==> config.mk <==
export PLATFORM = asap7
export DESIGN_NAME = disp_sync_seq_ctrl_flat
export DESIGN_NICKNAME = d
export VERILOG_FILES = /design/src/rtl/disp_sync_seq_ctrl_if.sv /design/src/rtl/disp_sync_seq_ctrl.sv /design/src/flat_wrapper.sv
export SDC_FILE = /design/constraint.sdc
export NUM_CORES = 1
export LEC_CHECK = 0
export BUFFER_PORTS_ARGS = -buffer_cell BUFx2_ASAP7_75t_R
export CAP_MARGIN = 20
export CORE_MARGIN = 1
export CORE_UTILIZATION = 25
export CORNER = WC
export DETAILED_ROUTE_END_ITERATION = 10
export GPL_TIMING_DRIVEN = 1
export PLACE_DENSITY_LB_ADDON = 0.3
export SYNTH_ARGS = -nofsm -noshare
export SYNTH_HDL_FRONTEND = slang
export SYNTH_SLANG_ARGS = --single-unit
export TNS_END_PERCENT = 50
==> constraint.sdc <==
# times in ps, capacitances in fF
create_clock -name i_clk -period 536 [get_ports i_clk]
set_input_delay 80.4 -clock i_clk [delete_from_list [all_inputs] [get_ports i_clk]]
set_output_delay 80.4 -clock i_clk [all_outputs]
set_load 0.5 [all_outputs]
==> src/rtl/disp_sync_seq_ctrl_if.sv <==
// disp_sync_seq_ctrl_if: host control/config, generator feedback and run status of the sync sequencer
interface disp_sync_seq_ctrl_if #(parameter int CW = 12, parameter int FCW = 16);
   logic           i_start;
   logic           i_stop;
   logic [CW-1:0]  i_cfg_hres;
   logic [CW-1:0]  i_cfg_vres;
   logic [FCW-1:0] i_cfg_nframes;
   logic           i_vsync;
   logic           i_de;
   logic           o_gen_en;
   logic           o_busy;
   logic           o_frame_start;
   logic           o_done;
   logic [FCW-1:0] o_frame_cnt;
   logic [CW-1:0]  o_hres;
   logic [CW-1:0]  o_vres;
   logic           o_err_h;
   logic           o_err_v;
   logic           o_err_to;
   modport master (
      output i_start, i_stop, i_cfg_hres, i_cfg_vres, i_cfg_nframes, i_vsync, i_de,
      input  o_gen_en, o_busy, o_frame_start, o_done, o_frame_cnt, o_hres, o_vres,
             o_err_h, o_err_v, o_err_to
   );
   modport slave (
      input  i_start, i_stop, i_cfg_hres, i_cfg_vres, i_cfg_nframes, i_vsync, i_de,
      output o_gen_en, o_busy, o_frame_start, o_done, o_frame_cnt, o_hres, o_vres,
             o_err_h, o_err_v, o_err_to
   );
endinterface

==> src/rtl/disp_sync_seq_ctrl.sv <==
// disp_sync_seq_ctrl: frame-aligned run/stop sequencer and geometry/liveness checker for the sync generator
module disp_sync_seq_ctrl #(
   parameter int CW      = 12,
   parameter int FCW     = 16,
   parameter int TIMEOUT = 1000000
) (
   input logic i_clk,
   input logic rst,
   disp_sync_seq_ctrl_if.slave bus
);
   localparam int TW = $clog2(TIMEOUT + 1);
   typedef enum logic [1:0] {IDLE, START, RUN, STOP} state_t;
   state_t st, st_nx;
   logic vs_q, de_q, stop_req;
   logic gen_en, done, frame_start, err_h, err_v, err_to;
   logic gen_en_d, done_d, fs_d;
   logic [CW-1:0] de_cnt, line_cnt, hres, vres;
   logic [FCW-1:0] nframes, frame_cnt;
   logic [TW-1:0] to_cnt;
   logic active, vs_rise, de_fall, timeout, last_frame;
   assign active     = (st == START) || (st == RUN);
   assign vs_rise    = active & bus.i_vsync & ~vs_q;
   assign de_fall    = active & de_q & ~bus.i_de;
   assign timeout    = active & ~vs_rise & (to_cnt == TW'(TIMEOUT - 1));
   assign last_frame = (nframes != '0) && (frame_cnt + FCW'(1) == nframes);
   assign bus.o_gen_en      = gen_en;
   assign bus.o_busy        = st != IDLE;
   assign bus.o_frame_start = frame_start;
   assign bus.o_done        = done;
   assign bus.o_frame_cnt   = frame_cnt;
   assign bus.o_hres        = hres;
   assign bus.o_vres        = vres;
   assign bus.o_err_h       = err_h;
   assign bus.o_err_v       = err_v;
   assign bus.o_err_to      = err_to;
   // next state: stops only land on a frame boundary unless aborted from START or by timeout
   always_comb begin
      st_nx = st;
      case (st)
         IDLE:    st_nx = bus.i_start ? START : IDLE;
         START:   st_nx = (bus.i_stop || timeout) ? STOP : (vs_rise ? RUN : START);
         RUN:     st_nx = (timeout || (vs_rise && (stop_req || bus.i_stop || last_frame))) ? STOP : RUN;
         default: st_nx = IDLE;
      endcase
   end
   // next values of the registered control outputs
   always_comb begin
      gen_en_d = st_nx != IDLE;
      done_d   = st == STOP;
      fs_d     = vs_rise;
   end
   // state register, shadow geometry, frame/line/DE/timeout counters and sticky errors
   always_ff @(posedge i_clk) begin
      if (rst) begin
         st          <= IDLE;
         gen_en      <= 1'b0;
         done        <= 1'b0;
         frame_start <= 1'b0;
         vs_q        <= 1'b0;
         de_q        <= 1'b0;
         stop_req    <= 1'b0;
         err_h       <= 1'b0;
         err_v       <= 1'b0;
         err_to      <= 1'b0;
         de_cnt      <= '0;
         line_cnt    <= '0;
         hres        <= '0;
         vres        <= '0;
         nframes     <= '0;
         frame_cnt   <= '0;
         to_cnt      <= '0;
      end else begin
         st          <= st_nx;
         gen_en      <= gen_en_d;
         done        <= done_d;
         frame_start <= fs_d;
         vs_q        <= gen_en & bus.i_vsync;
         de_q        <= gen_en & bus.i_de;
         if (st == IDLE && bus.i_start) begin
            hres      <= bus.i_cfg_hres;
            vres      <= bus.i_cfg_vres;
            nframes   <= bus.i_cfg_nframes;
            frame_cnt <= '0;
            err_h     <= 1'b0;
            err_v     <= 1'b0;
            err_to    <= 1'b0;
            stop_req  <= 1'b0;
            to_cnt    <= '0;
            line_cnt  <= '0;
         end
         if (active) begin
            to_cnt <= vs_rise ? '0 : to_cnt + TW'(1);
            de_cnt <= bus.i_de ? ((de_cnt == '1) ? de_cnt : de_cnt + CW'(1)) : '0;
            if (de_fall) begin
               err_h    <= err_h | (de_cnt != hres);
               line_cnt <= (line_cnt == '1) ? line_cnt : line_cnt + CW'(1);
            end
            if (timeout) err_to <= 1'b1;
            if (st == RUN && bus.i_stop) stop_req <= 1'b1;
            if (vs_rise) begin
               line_cnt <= '0;
               if (st == RUN) begin
                  frame_cnt <= frame_cnt + FCW'(1);
                  err_v     <= err_v | (line_cnt != vres);
                  hres      <= bus.i_cfg_hres;
                  vres      <= bus.i_cfg_vres;
                  nframes   <= bus.i_cfg_nframes;
               end
            end
         end else begin
            de_cnt <= '0;
         end
      end
   end
endmodule

==> src/flat_wrapper.sv <==
// flat-port wrapper written by rule: the top's interface ports become plain ports
module disp_sync_seq_ctrl_flat 
#(
   parameter int CW      = 12,
   parameter int FCW     = 16,
   parameter int TIMEOUT = 1000000
)
  (i_clk, rst, bus_i_start, bus_i_stop, bus_i_cfg_hres, bus_i_cfg_vres, bus_i_cfg_nframes, bus_i_vsync, bus_i_de, bus_o_gen_en, bus_o_busy, bus_o_frame_start, bus_o_done, bus_o_frame_cnt, bus_o_hres, bus_o_vres, bus_o_err_h, bus_o_err_v, bus_o_err_to);
  disp_sync_seq_ctrl_if #(.CW(CW), .FCW(FCW)) bus_i ();
  input logic i_clk;
  input logic rst;
  input wire logic [$bits(bus_i.i_start)-1:0] bus_i_start;
  input wire logic [$bits(bus_i.i_stop)-1:0] bus_i_stop;
  input wire logic [$bits(bus_i.i_cfg_hres)-1:0] bus_i_cfg_hres;
  input wire logic [$bits(bus_i.i_cfg_vres)-1:0] bus_i_cfg_vres;
  input wire logic [$bits(bus_i.i_cfg_nframes)-1:0] bus_i_cfg_nframes;
  input wire logic [$bits(bus_i.i_vsync)-1:0] bus_i_vsync;
  input wire logic [$bits(bus_i.i_de)-1:0] bus_i_de;
  output wire logic [$bits(bus_i.o_gen_en)-1:0] bus_o_gen_en;
  output wire logic [$bits(bus_i.o_busy)-1:0] bus_o_busy;
  output wire logic [$bits(bus_i.o_frame_start)-1:0] bus_o_frame_start;
  output wire logic [$bits(bus_i.o_done)-1:0] bus_o_done;
  output wire logic [$bits(bus_i.o_frame_cnt)-1:0] bus_o_frame_cnt;
  output wire logic [$bits(bus_i.o_hres)-1:0] bus_o_hres;
  output wire logic [$bits(bus_i.o_vres)-1:0] bus_o_vres;
  output wire logic [$bits(bus_i.o_err_h)-1:0] bus_o_err_h;
  output wire logic [$bits(bus_i.o_err_v)-1:0] bus_o_err_v;
  output wire logic [$bits(bus_i.o_err_to)-1:0] bus_o_err_to;
  assign bus_i.i_start = bus_i_start;
  assign bus_i.i_stop = bus_i_stop;
  assign bus_i.i_cfg_hres = bus_i_cfg_hres;
  assign bus_i.i_cfg_vres = bus_i_cfg_vres;
  assign bus_i.i_cfg_nframes = bus_i_cfg_nframes;
  assign bus_i.i_vsync = bus_i_vsync;
  assign bus_i.i_de = bus_i_de;
  assign bus_o_gen_en = bus_i.o_gen_en;
  assign bus_o_busy = bus_i.o_busy;
  assign bus_o_frame_start = bus_i.o_frame_start;
  assign bus_o_done = bus_i.o_done;
  assign bus_o_frame_cnt = bus_i.o_frame_cnt;
  assign bus_o_hres = bus_i.o_hres;
  assign bus_o_vres = bus_i.o_vres;
  assign bus_o_err_h = bus_i.o_err_h;
  assign bus_o_err_v = bus_i.o_err_v;
  assign bus_o_err_to = bus_i.o_err_to;
  disp_sync_seq_ctrl #(.CW(CW), .FCW(FCW), .TIMEOUT(TIMEOUT)) u_core (.i_clk(i_clk), .rst(rst), .bus(bus_i));
endmodule
==> asap7_excerpts/config.mk <==
# From asap7/config.mk (excerpt)
# A value set with ?= is a default, which the design's own settings replace.
export DONT_USE_CELLS          = *x1p*_ASAP7* *xp*_ASAP7*
export DONT_USE_CELLS          += SDF* ICG*
export IO_PLACER_H             ?= M4
export IO_PLACER_V             ?= M5
export MIN_ROUTING_LAYER       ?= M2
export MIN_CLK_ROUTING_LAYER   ?= M4
export MAX_ROUTING_LAYER       ?= M7
==> asap7_excerpts/tech.lef <==
# From asap7/lef/asap7_tech_1x_201209.lef (excerpt)
LAYER M1
  TYPE ROUTING ;
  DIRECTION VERTICAL ;
  PITCH 0.036 ;
  WIDTH 0.018 ;
END M1
LAYER M2
  TYPE ROUTING ;
  DIRECTION HORIZONTAL ;
  WIDTH 0.018 ;
  PITCH 0.045 0.036 ;
END M2
LAYER M3
  TYPE ROUTING ;
  DIRECTION VERTICAL ;
  PITCH 0.036 ;
  WIDTH 0.018 ;
END M3
LAYER M4
  TYPE ROUTING ;
  DIRECTION HORIZONTAL ;
  PITCH 0.048 ;
  WIDTH 0.024 ;
END M4
LAYER M5
  TYPE ROUTING ;
  DIRECTION VERTICAL ;
  PITCH 0.048 ;
  WIDTH 0.024 ;
END M5
LAYER M6
  TYPE ROUTING ;
  DIRECTION HORIZONTAL ;
  PITCH 0.064 ;
  WIDTH 0.032 ;
END M6
LAYER M7
  TYPE ROUTING ;
  DIRECTION VERTICAL ;
  PITCH 0.064 ;
  WIDTH 0.032 ;
  TYPE ROUTING ;
  DIRECTION VERTICAL ;
END M7
# From asap7/lef/asap7sc7p5t_28_R_1x_220121a.lef (excerpt)
SITE asap7sc7p5t
  CLASS CORE ;
  SIZE 0.054 BY 0.270 ;
END asap7sc7p5t
==> asap7_excerpts/setRC.tcl <==
# From asap7/setRC.tcl (excerpt)
# Resistance in kohm and capacitance in fF, per um of wire. Final timing uses extracted values instead.
set_layer_rc -layer M2 -resistance 4.62311E-02 -capacitance 1.84542E-01
set_layer_rc -layer M3 -resistance 3.63251E-02 -capacitance 1.53955E-01
set_layer_rc -layer M4 -resistance 2.03083E-02 -capacitance 1.89434E-01
set_layer_rc -layer M5 -resistance 1.93005E-02 -capacitance 1.71593E-01
set_layer_rc -layer M6 -resistance 1.18619E-02 -capacitance 1.76146E-01
set_layer_rc -layer M7 -resistance 1.25311E-02 -capacitance 1.47030E-01
set_wire_rc -signal -resistance 3.23151E-02 -capacitance 1.73323E-01
set_wire_rc -clock -resistance 5.13971E-02 -capacitance 1.44549E-01
==> asap7_excerpts/cells.lib <==
/* Excerpt of the cell library that the flow read, with its values unchanged. Cells: for some kinds
   of gate, the type with the most total area after synthesis. It also covers part of the worst
   setup path after layout. Delay tables are given for some arcs of that path, cut to the rows and
   columns near its slews and loads. Of an arc's conditions, only those that set its delay on the
   path are kept. Units and nominal conditions, the same in each file, are given once. Everything
   else is left out. */
/* asap7/lib/NLDM/asap7sc7p5t_INVBUF_RVT_SS_nldm_220122.lib.gz */
library (asap7sc7p5t_INVBUF_RVT_SS_nldm_211120) {
  delay_model : table_lookup;
  capacitive_load_unit (1,ff);
  leakage_power_unit : "1pW";
  time_unit : "1ps";
  voltage_unit : "1V";
  nom_temperature : 100;
  nom_voltage : 0.63;
  operating_conditions (PVT_0P63V_100C) {
    process : 1;
    temperature : 100;
    voltage : 0.63;
  }
  cell (BUFx2_ASAP7_75t_R) {
    area : 0.0729;
    leakage_power () {
      value : 1885.9;
    }
    pin (Y) {
      direction : output;
      function : "A";
    }
    pin (A) {
      direction : input;
      capacitance : 0.5065;
    }
  }
}
/* asap7/lib/NLDM/asap7sc7p5t_OA_RVT_SS_nldm_211120.lib.gz */
library (asap7sc7p5t_OA_RVT_SS_nldm_211120) {
  lu_table_template (delay_template_7x7_x1) {
    variable_1 : input_net_transition;
    variable_2 : total_output_net_capacitance;
  }
  cell (OAI21x1_ASAP7_75t_R) {
    area : 0.11664;
    pin (Y) {
      direction : output;
      function : "(!A1 * !A2) + (!B)";
      timing () {
        related_pin : "A2";
        timing_sense : negative_unate;
        timing_type : combinational;
        cell_rise (delay_template_7x7_x1) {
          index_1 ("10, 20, 40");
          index_2 ("0.72, 1.44");
          values ( \
            "16.3733, 20.9956", \
            "18.913, 23.5581", \
            "23.016, 28.2691" \
          );
        }
      }
    }
    pin (A1) {
      direction : input;
      capacitance : 1.02824;
    }
    pin (A2) {
      direction : input;
      capacitance : 0.874367;
    }
    pin (B) {
      direction : input;
      capacitance : 1.16756;
    }
  }
}
/* asap7/lib/NLDM/asap7sc7p5t_SEQ_RVT_SS_nldm_220123.lib */
library (asap7sc7p5t_SEQ_RVT_SS_nldm_220123) {
  lu_table_template (delay_template_7x7) {
    variable_1 : input_net_transition;
    variable_2 : total_output_net_capacitance;
  }
  cell (DFFHQNx1_ASAP7_75t_R) {
    area : 0.2916;
    leakage_power () {
      value : 3148.24;
    }
    pin (QN) {
      direction : output;
      function : "IQN";
      timing () {
        related_pin : "CLK";
        timing_sense : non_unate;
        timing_type : rising_edge;
        cell_fall (delay_template_7x7) {
          index_1 ("40, 80");
          index_2 ("2.88, 5.76");
          values ( \
            "102.591, 121.647", \
            "113.216, 132.27" \
          );
        }
      }
    }
    pin (CLK) {
      direction : input;
      capacitance : 0.446638;
    }
    pin (D) {
      direction : input;
      capacitance : 0.524726;
    }
    ff (IQN,IQNN) {
      clocked_on : "CLK";
      next_state : "!D";
    }
  }
}
/* asap7/lib/NLDM/asap7sc7p5t_SIMPLE_RVT_SS_nldm_211120.lib.gz */
library (asap7sc7p5t_SIMPLE_RVT_SS_nldm_211120) {
  lu_table_template (delay_template_7x7_x1) {
    variable_1 : input_net_transition;
    variable_2 : total_output_net_capacitance;
  }
  cell (OR3x1_ASAP7_75t_R) {
    area : 0.08748;
    leakage_power () {
      value : 1201.74;
    }
    pin (Y) {
      direction : output;
      function : "(A) + (B) + (C)";
      timing () {
        related_pin : "A";
        timing_sense : positive_unate;
        timing_type : combinational;
        cell_fall (delay_template_7x7_x1) {
          index_1 ("40, 80");
          index_2 ("1.44, 2.88, 5.76");
          values ( \
            "54.2611, 63.2867, 78.7947", \
            "64.1409, 73.3708, 89.0467" \
          );
        }
      }
      timing () {
        related_pin : "C";
        timing_sense : positive_unate;
        timing_type : combinational;
        cell_fall (delay_template_7x7_x1) {
          index_1 ("20, 40, 80, 160");
          index_2 ("1.44, 2.88");
          values ( \
            "51.8108, 60.8392", \
            "55.4759, 64.4735", \
            "61.5917, 70.8082", \
            "70.0792, 79.7669" \
          );
        }
      }
    }
    pin (A) {
      direction : input;
      capacitance : 0.549179;
    }
    pin (B) {
      direction : input;
      capacitance : 0.510903;
    }
    pin (C) {
      direction : input;
      capacitance : 0.511424;
    }
  }
  cell (OR4x1_ASAP7_75t_R) {
    area : 0.10206;
    pin (Y) {
      direction : output;
      function : "(A) + (B) + (C) + (D)";
      timing () {
        related_pin : "A";
        timing_sense : positive_unate;
        timing_type : combinational;
        cell_fall (delay_template_7x7_x1) {
          index_1 ("40, 80");
          index_2 ("2.88, 5.76");
          values ( \
            "73.6193, 90.342", \
            "83.9587, 100.724" \
          );
        }
      }
    }
    pin (A) {
      direction : input;
      capacitance : 0.553988;
    }
    pin (B) {
      direction : input;
      capacitance : 0.50988;
    }
    pin (C) {
      direction : input;
      capacitance : 0.505853;
    }
    pin (D) {
      direction : input;
      capacitance : 0.524946;
    }
  }
  cell (OR5x1_ASAP7_75t_R) {
    area : 0.11664;
    pin (Y) {
      direction : output;
      function : "(A) + (B) + (C) + (D) + (E)";
      timing () {
        related_pin : "B";
        timing_sense : positive_unate;
        timing_type : combinational;
        cell_fall (delay_template_7x7_x1) {
          index_1 ("5, 10, 20, 40");
          index_2 ("0.72, 1.44");
          values ( \
            "63.3531, 70.4435", \
            "64.3206, 71.3741", \
            "66.0854, 73.1558", \
            "69.7528, 76.8357" \
          );
        }
      }
    }
    pin (A) {
      direction : input;
      capacitance : 0.483058;
    }
    pin (B) {
      direction : input;
      capacitance : 0.434739;
    }
    pin (C) {
      direction : input;
      capacitance : 0.433194;
    }
    pin (D) {
      direction : input;
      capacitance : 0.434474;
    }
    pin (E) {
      direction : input;
      capacitance : 0.47167;
    }
  }
  cell (XNOR2x2_ASAP7_75t_R) {
    area : 0.16038;
    pin (Y) {
      direction : output;
      function : "(A * B) + (!A * !B)";
      timing () {
        related_pin : "A";
        timing_sense : positive_unate;
        timing_type : combinational;
        when : "B";
        cell_fall (delay_template_7x7_x1) {
          index_1 ("20, 40");
          index_2 ("1.44, 2.88");
          values ( \
            "44.5678, 50.1728", \
            "49.4433, 54.9427" \
          );
        }
      }
    }
    pin (A) {
      direction : input;
      capacitance : 0.902191;
    }
    pin (B) {
      direction : input;
      capacitance : 0.858791;
    }
  }
}
# --- Word level (Yosys, flattened, before mapping) ---
# Index checks and enable logic that the tools add are counted.
totals:
  ff_bits: 111
  out_inout_bits: 47
  elab_cells: 102
op_classes:
  addsub: 4
  eq_ne: 10
  n_mux: 42
  bitwise: 14
  n_reduce_logical: 15
op_table:
  columns: ["cell", "n"]
  rows:
  - ["2-to-1 mux 12 bit", 13]
  - ["2-to-1 mux 16 bit", 8]
  - ["2-to-1 mux 20 bit", 3]
  - ["adder 12 x 1 -> 12 bit, second input constant", 2]
  - ["== test 12 bit, second input constant", 2]
  - ["!= test 12 bit", 2]
  - ["adder 20 x 1 -> 20 bit, second input constant", 1]
  - ["== test 20 bit, second input constant", 1]
  - ["adder 16 x 1 -> 16 bit, second input constant", 1]
  - ["== test 16 bit", 1]
  - ["nonzero test 16 bit", 1]
  - ["2-to-1 mux 1 bit", 15]
  - ["AND 1 bit", 8]
  - ["case mux 2 bit (3 select lines)", 1]
  - ["nonzero test 2 bit", 3]
  - ["logical OR 1 bit", 5]
  - ["== test 2 bit, second input constant", 2]
  - ["logical AND 1 bit", 4]
  - ["2-to-1 mux 2 bit", 2]
  - ["!= test 4 x 3 -> 1 bit, second input constant", 1]
  - ["NOT 1 bit", 4]
  - ["OR reduction 3 bit", 1]
  - ["== test 2 x 1 -> 1 bit, second input constant", 1]
  - ["zero test 2 bit", 1]
  - ["bitwise OR 1 bit", 2]

# --- Logic depth before layout (Yosys ltp) ---
depth:
  word_depth: 11
  ltp_mapped: 9
  mapped_depth_nobuf: 6

# --- Least setup slack after synthesis ---
# OpenSTA, ideal clock, no wires.
synth_path:
  path_kind: "register to register"
  start: "reg u_core.st[1]"
  end: "reg u_core.line_cnt[9]"
  setup_time_ps: 29.1
  arrival_time_ps: 519.6
  required_ps: 506.9
  setup_slack_ps: -12.7
  stages_incl_launch_ff: 9
  cell_sequence: "DFFHQNx1 -> BUFx6f -> XNOR2x1 -> OR5x1 -> BUFx6f -> OR5x2 -> OR2x6 -> OA211x2 -> NOR2x2"
synth_between:
  elab_chain_len: 7
synth_rtl:
  columns: ["element", "line", "text"]
  rows:
  - ["start: declaration", "disp_sync_seq_ctrl.sv:13", "state_t st, st_nx;"]
  - ["start signal: assignment", "disp_sync_seq_ctrl.sv:73", "st <= st_nx;"]
  - ["== test 2 x 1 -> 1 bit or == test 2 bit (tied branches)", "disp_sync_seq_ctrl.sv:21", "assign active = (st == START) || (st == RUN);"]
  - ["logical OR 1 bit", "disp_sync_seq_ctrl.sv:21", null]
  - ["AND 1 bit (2 in series)", "disp_sync_seq_ctrl.sv:23", "assign de_fall = active & de_q & ~bus.i_de;"]
  - ["2-to-1 mux 12 bit", "disp_sync_seq_ctrl.sv:94", "if (de_fall) begin"]
  - ["2-to-1 mux 12 bit", "disp_sync_seq_ctrl.sv:100", "if (vs_rise) begin"]
  - ["2-to-1 mux 12 bit", "disp_sync_seq_ctrl.sv:91", "if (active) begin"]
  - ["end signal: assignment", "disp_sync_seq_ctrl.sv:96", "line_cnt <= (line_cnt == '1) ? line_cnt : line_cnt + CW'(1);"]
  - ["end: declaration", "disp_sync_seq_ctrl.sv:17", "logic [CW-1:0] de_cnt, line_cnt, hres, vres;"]
# Several ways; a longest one is shown, not always the timed one.
# A chain may end at the register's enable or synchronous reset.

# --- Worst setup path after layout ---
layout_path:
  start: "reg u_core.frame_cnt[3], in the netlist u_core.bus.o_frame_cnt[3]"
  end: "reg u_core.st[0]"
layout_between:
  elab_chain_len: 8
layout_rtl:
  columns: ["element", "line", "text"]
  rows:
  - ["start: declaration", "disp_sync_seq_ctrl.sv:18", "logic [FCW-1:0] nframes, frame_cnt;"]
  - ["start signal: assignment", "disp_sync_seq_ctrl.sv:103", "frame_cnt <= frame_cnt + FCW'(1);"]
  - ["adder 16 x 1 -> 16 bit", "disp_sync_seq_ctrl.sv:25", "assign last_frame = (nframes != '0) && (frame_cnt + FCW'(1) == nframes);"]
  - ["== test 16 bit", "disp_sync_seq_ctrl.sv:25", null]
  - ["logical AND 1 bit", "disp_sync_seq_ctrl.sv:25", null]
  - ["logical OR 1 bit", "disp_sync_seq_ctrl.sv:42", "RUN: st_nx = (timeout || (vs_rise && (stop_req || bus.i_stop || last_frame))) ? STOP : RUN;"]
  - ["logical AND 1 bit", "disp_sync_seq_ctrl.sv:42", null]
  - ["logical OR 1 bit", "disp_sync_seq_ctrl.sv:42", null]
  - ["2-to-1 mux 1 bit", "disp_sync_seq_ctrl.sv:42", null]
  - ["case mux 2 bit (3 select lines)", "disp_sync_seq_ctrl.sv:39", "case (st)"]
# No other way between the ends.

# --- Cells and area after synthesis, for the excerpt's cell types ---
synth_cells_by_type:
  columns: ["cell_type", "n", "area_um2"]
  rows:
  - ["DFFHQNx1", 111, 32.368]
  - ["OR3x1", 69, 6.036]
  - ["BUFx2", 77, 5.613]
  - ["XNOR2x2", 27, 4.330]
  - ["OAI21x1", 20, 2.333]
  - ["OR4x1", 22, 2.245]
  - ["OR5x1", 11, 1.283]
  - ["other types (31)", 369, 34.438]
  - ["all cells", 706, 88.646]

# --- Slew, load and delay along the final worst setup path ---
# Extracted parasitics: loads include the wires, and delays are computed at the effective capacitance, not at the whole load.
layout_path_start:
  path_kind: "register to register"
  launch_clk_at_ps: 103.1
layout_path_arcs:
  columns: ["cell_type", "pins", "edge_in_out", "input_wire_delay_ps", "in_slew_ps", "fanout", "output_load_fF", "cell_delay_ps", "out_arrival_ps"]
  rows:
  - ["DFFHQNx1", "CLK->QN", "rise->fall", 0.0, 50.9, 6, 4.39, 115.3, 218.4]
  - ["OR4x1", "A->Y", "fall->fall", 0.2, 71.8, 7, 5.62, 97.2, 315.8]
  - ["OR3x1", "A->Y", "fall->fall", 1.0, 73.8, 5, 3.52, 75.0, 391.8]
  - ["OR3x1", "C->Y", "fall->fall", 0.6, 49.0, 2, 1.85, 59.4, 451.7]
  - ["XNOR2x2", "A->Y", "fall->fall", 0.1, 31.6, 1, 1.14, 46.2, 498.1]
  - ["OR5x1", "B->Y", "fall->fall", 0.2, 17.2, 1, 1.10, 69.3, 567.6]
  - ["OAI21x1", "A2->Y", "fall->rise", 0.1, 30.1, 1, 1.29, 24.8, 592.5]
layout_capture:
  arrival_time_ps: 592.8
  required_ps: 618.2
  setup_slack_ps: 25.4

==> impl_metrics.json <==
{
  "worst_clock_skew_ps": 9.59,
  "synth_ff_type": "DFFHQNx1",
  "totalPowerFinal_uw": 437,
  "syn-mean-instance-area_sq_um": 0.126,
  "cp_max_fo": 7,
  "cp_data_required_time_ps": 618,
  "numPlacedInstances": 894,
  "num_vias": 6229,
  "setup_viol": 0,
  "combPwrFrac_pct": 22.7,
  "clkLatencyLatePin_ps": 105,
  "post-place-ws_ps": 32.5,
  "synthesis.nets": 752,
  "fin_tns_setup_ps": 0,
  "p_sw_uw": 125,
  "placed_area_sq_um": 96.3,
  "clkPwrFrac_pct": 27.2,
  "worstMarginPinSlew_ps": 190,
  "cts_tree": "done",
  "syn_inst": 706,
  "min_from": "bus_i_cfg_hres[6]",
  "p_int_uw": 311,
  "gp_congestion": 0.544,
  "num_rows": 69,
  "drv_slew": 0,
  "grt_pass1_wl_microns": 3020,
  "hold_viol_final": 0,
  "ctsResizeCount": 0,
  "grt_usage_pct": 5.54,
  "num_antenna_cells": 0,
  "nets": 815,
  "period_needed_ps": 511,
  "coreArea_sq_um": 350,
  "m4_length_microns": 131,
  "cts_sinks": 111,
  "syn_area_sq_um": 88.6,
  "yosysSeqAreaShare_pct": 36.5,
  "r2r_start": "u_core.bus.o_frame_cnt[3]",
  "ys_types": 38,
  "die_y_microns": 20.8,
  "cts.path.max_buffers": 2,
  "cp-startpoint": "u_core.bus.o_frame_cnt[3]",
  "final_cell_area_sq_um": 99.1,
  "grt_max_degree": 59,
  "pin_count": 93,
  "drive_above_1_share_pct": 39.9,
  "drtIter0Drc": 145,
  "cts_buffers": 9,
  "slew_headroom_pct": 40.6,
  "drc": 0,
  "powerDensity_nw_per_um2": 4410,
  "fp.dieW_microns": 20.8,
  "status": "finished, final reports clean",
  "hp-class": "input port to flop",
  "final_antenna_net_count": 0,
  "wl_m3_microns": 923,
  "instances_no_fill": 912,
  "fillerInstances": 1633,
  "maxCapViolations": 0,
  "clockRootBuffer": "BUFx4",
  "dieArea_sq_um": 434,
  "worst-setup-path-type": "flop to flop",
  "start_kind": "flop",
  "drtPass1Iterations": 4,
  "seqPwrFrac_pct": 50.0,
  "ys_warn_count": 1,
  "sw_frac_of_total_pct": 28.6,
  "h-tree-depth": 3,
  "worstSetupEndpointType": "flop",
  "start_util_pct": 25.3,
  "p_leak_nw": 1240,
  "wl_per_cell_microns": 2.19,
  "worstPathArrival_ps": 593,
  "synth-async-reset-ratio_pct": 0,
  "grt_pass1_vias": 5735,
  "drt-total-wl_microns": 1990,
  "peakVddDrop_mv": 1.46,
  "clk_pin_slew_ps": 54,
  "hpwl_microns": 1500,
  "m2_length_microns": 848,
  "grt_overflow_total": 0,
  "period_share_pct": 95.3,
  "synth-seq-cells": 111,
  "grt_setup_unrepaired": "false",
  "fin_ws_ps": 25.4,
  "io_buffer_count": 92,
  "area_growth_pct": 11.8,
  "viasPerCell": 6.83,
  "fmax_mhz": 1960
}
-- metrics by stage --
step | hold WS (ps) | utilization (%)
6_report | 16.4 | 28.3
5_1_grt | 6.86 | 28.3
4_1_cts | 12.4 | 28.3
3_5_place_dp | 86.6 | 27.5
3_3_place_gp | 87.4 | 27.5
2_1_floorplan | 83.1 | -
-- per-layer routing --
| metal | track usage [%] | up-vias |
|---|---|---|
| M7 | 0 | - |
| M6 | 0 | 0 |
| M5 | 1.87 | 2 |
| M4 | 1.83 | 66 |
| M3 | 10.5 | 277 |
| M2 | 12.9 | 3372 |
| M1 | - | 2512 |
-- synth_stat cells, types with 2 or more instances --
| cell type | n | area [sq um] |
|---|---|---|
| XOR2x2 | 21 | 3.37 |
| INVx1 | 71 | 3.11 |
| OAI21x1 | 20 | 2.33 |
| AND3x1 | 29 | 2.54 |
| AO22x1 | 3 | 0.394 |
| BUFx3 | 2 | 0.175 |
| AO32x1 | 5 | 0.583 |
| AOI21x1 | 14 | 1.63 |
| DFFHQNx1 | 111 | 32.4 |
| NOR2x1 | 25 | 2.19 |
| OA21x2 | 11 | 1.12 |
| BUFx6f | 2 | 0.292 |
| BUFx2 | 77 | 5.61 |
| OR3x1 | 69 | 6.04 |
| AO221x1 | 3 | 0.437 |
| AND5x1 | 2 | 0.233 |
| OA211x2 | 46 | 5.37 |
| XNOR2x2 | 27 | 4.33 |
| OAI22x1 | 2 | 0.292 |
| OR4x1 | 22 | 2.25 |
| OR2x4 | 3 | 0.350 |
| OR5x1 | 11 | 1.28 |
| AND2x2 | 27 | 2.36 |
| OR2x2 | 16 | 1.40 |
| AO21x1 | 24 | 2.10 |
| NAND2x1 | 42 | 3.67 |
| NOR3x1 | 2 | 0.321 |
| AND4x1 | 8 | 0.816 |
| OA33x2 | 2 | 0.292 |
-- logic make-up (layout without fill, tap and decap cells) --
logic type	count (synthesis)	count (layout)	synth area share, %
simple gates	261	261	27.3
buf+inv	152	220	10.4
compound gates	133	133	17.0
flops	111	111	36.5
xor+xnor	49	49	8.88
-- layout by cell type, fill, tap and decap left out, types with 22 or more instances in the layout --
master and instances:
OA211x2 46, XNOR2x2 27, NAND2x1 42, INVx1 70, AO21x1 24, DFFHQNx1 111, AND3x1 29, NOR2x1 25
AND2x2 27, OR4x1 22, OR3x1 69, BUFx2 130
-- critical path: stages, from the launching register on --
cell	delay, ps
DFFHQNx1	115
OR4x1	97
OR3x1	75
OR3x1	59
XNOR2x2	46
OR5x1	69
OAI21x1	25
-- power by group through the flow --
| stage | sequential, mW | combinational [mW] | clock, mW |
|---|---|---|---|
| 3_5_place_dp | 0.227 | 0.0993 | 0 |
| 5_1_grt | 0.220 | 0.105 | 0.127 |
| 4_1_cts | 0.219 | 0.100 | 0.122 |
| 2_1_floorplan | 0.225 | 0.0883 | 0 |
| 6_report | 0.219 | 0.0992 | 0.119 |
| 3_3_place_gp | 0.227 | 0.0992 | 0 |
-- flip-flops by register name, indices dropped and copies added, names as in the netlist, 2 cells and up --
register                flops
u_core.bus.o_hres          12
u_core.bus.o_vres          12
u_core.de_cnt              12
u_core.to_cnt              20
u_core.st                   2
u_core.nframes             16
u_core.bus.o_frame_cnt     16
u_core.line_cnt            12
-- layout make-up --
type / count / area (sq um) / area share (%)
Clock buffer: 12 / 1.55 / 1.56
Timing Repair Buffer: 133 / 9.87 / 9.96
Multi-Input combinational cell: 443 / 47.1 / 47.5
Sequential cell: 111 / 32.4 / 32.7
Inverter: 71 / 3.12 / 3.15
Clock inverter: 4 / 1.09 / 1.10
Tap cell: 138 / 4.02 / 4.06
-- final timing paths --
kind	endpoint	depth (start not counted)	slack, ps
setup / recovery	u_core.st[0]	6	25
hold / removal	u_core.bus.o_hres[6]	2	16
hold reg to reg	u_core.bus.o_err_h	1	87
setup reg to reg	u_core.st[0]	6	25
-- repair_timing --
action                    CTS  global route
hold buffers                2             0
setup buffers               0             0
hold endpoints to repair    2             0
Power figures use the tool's default switching activity.
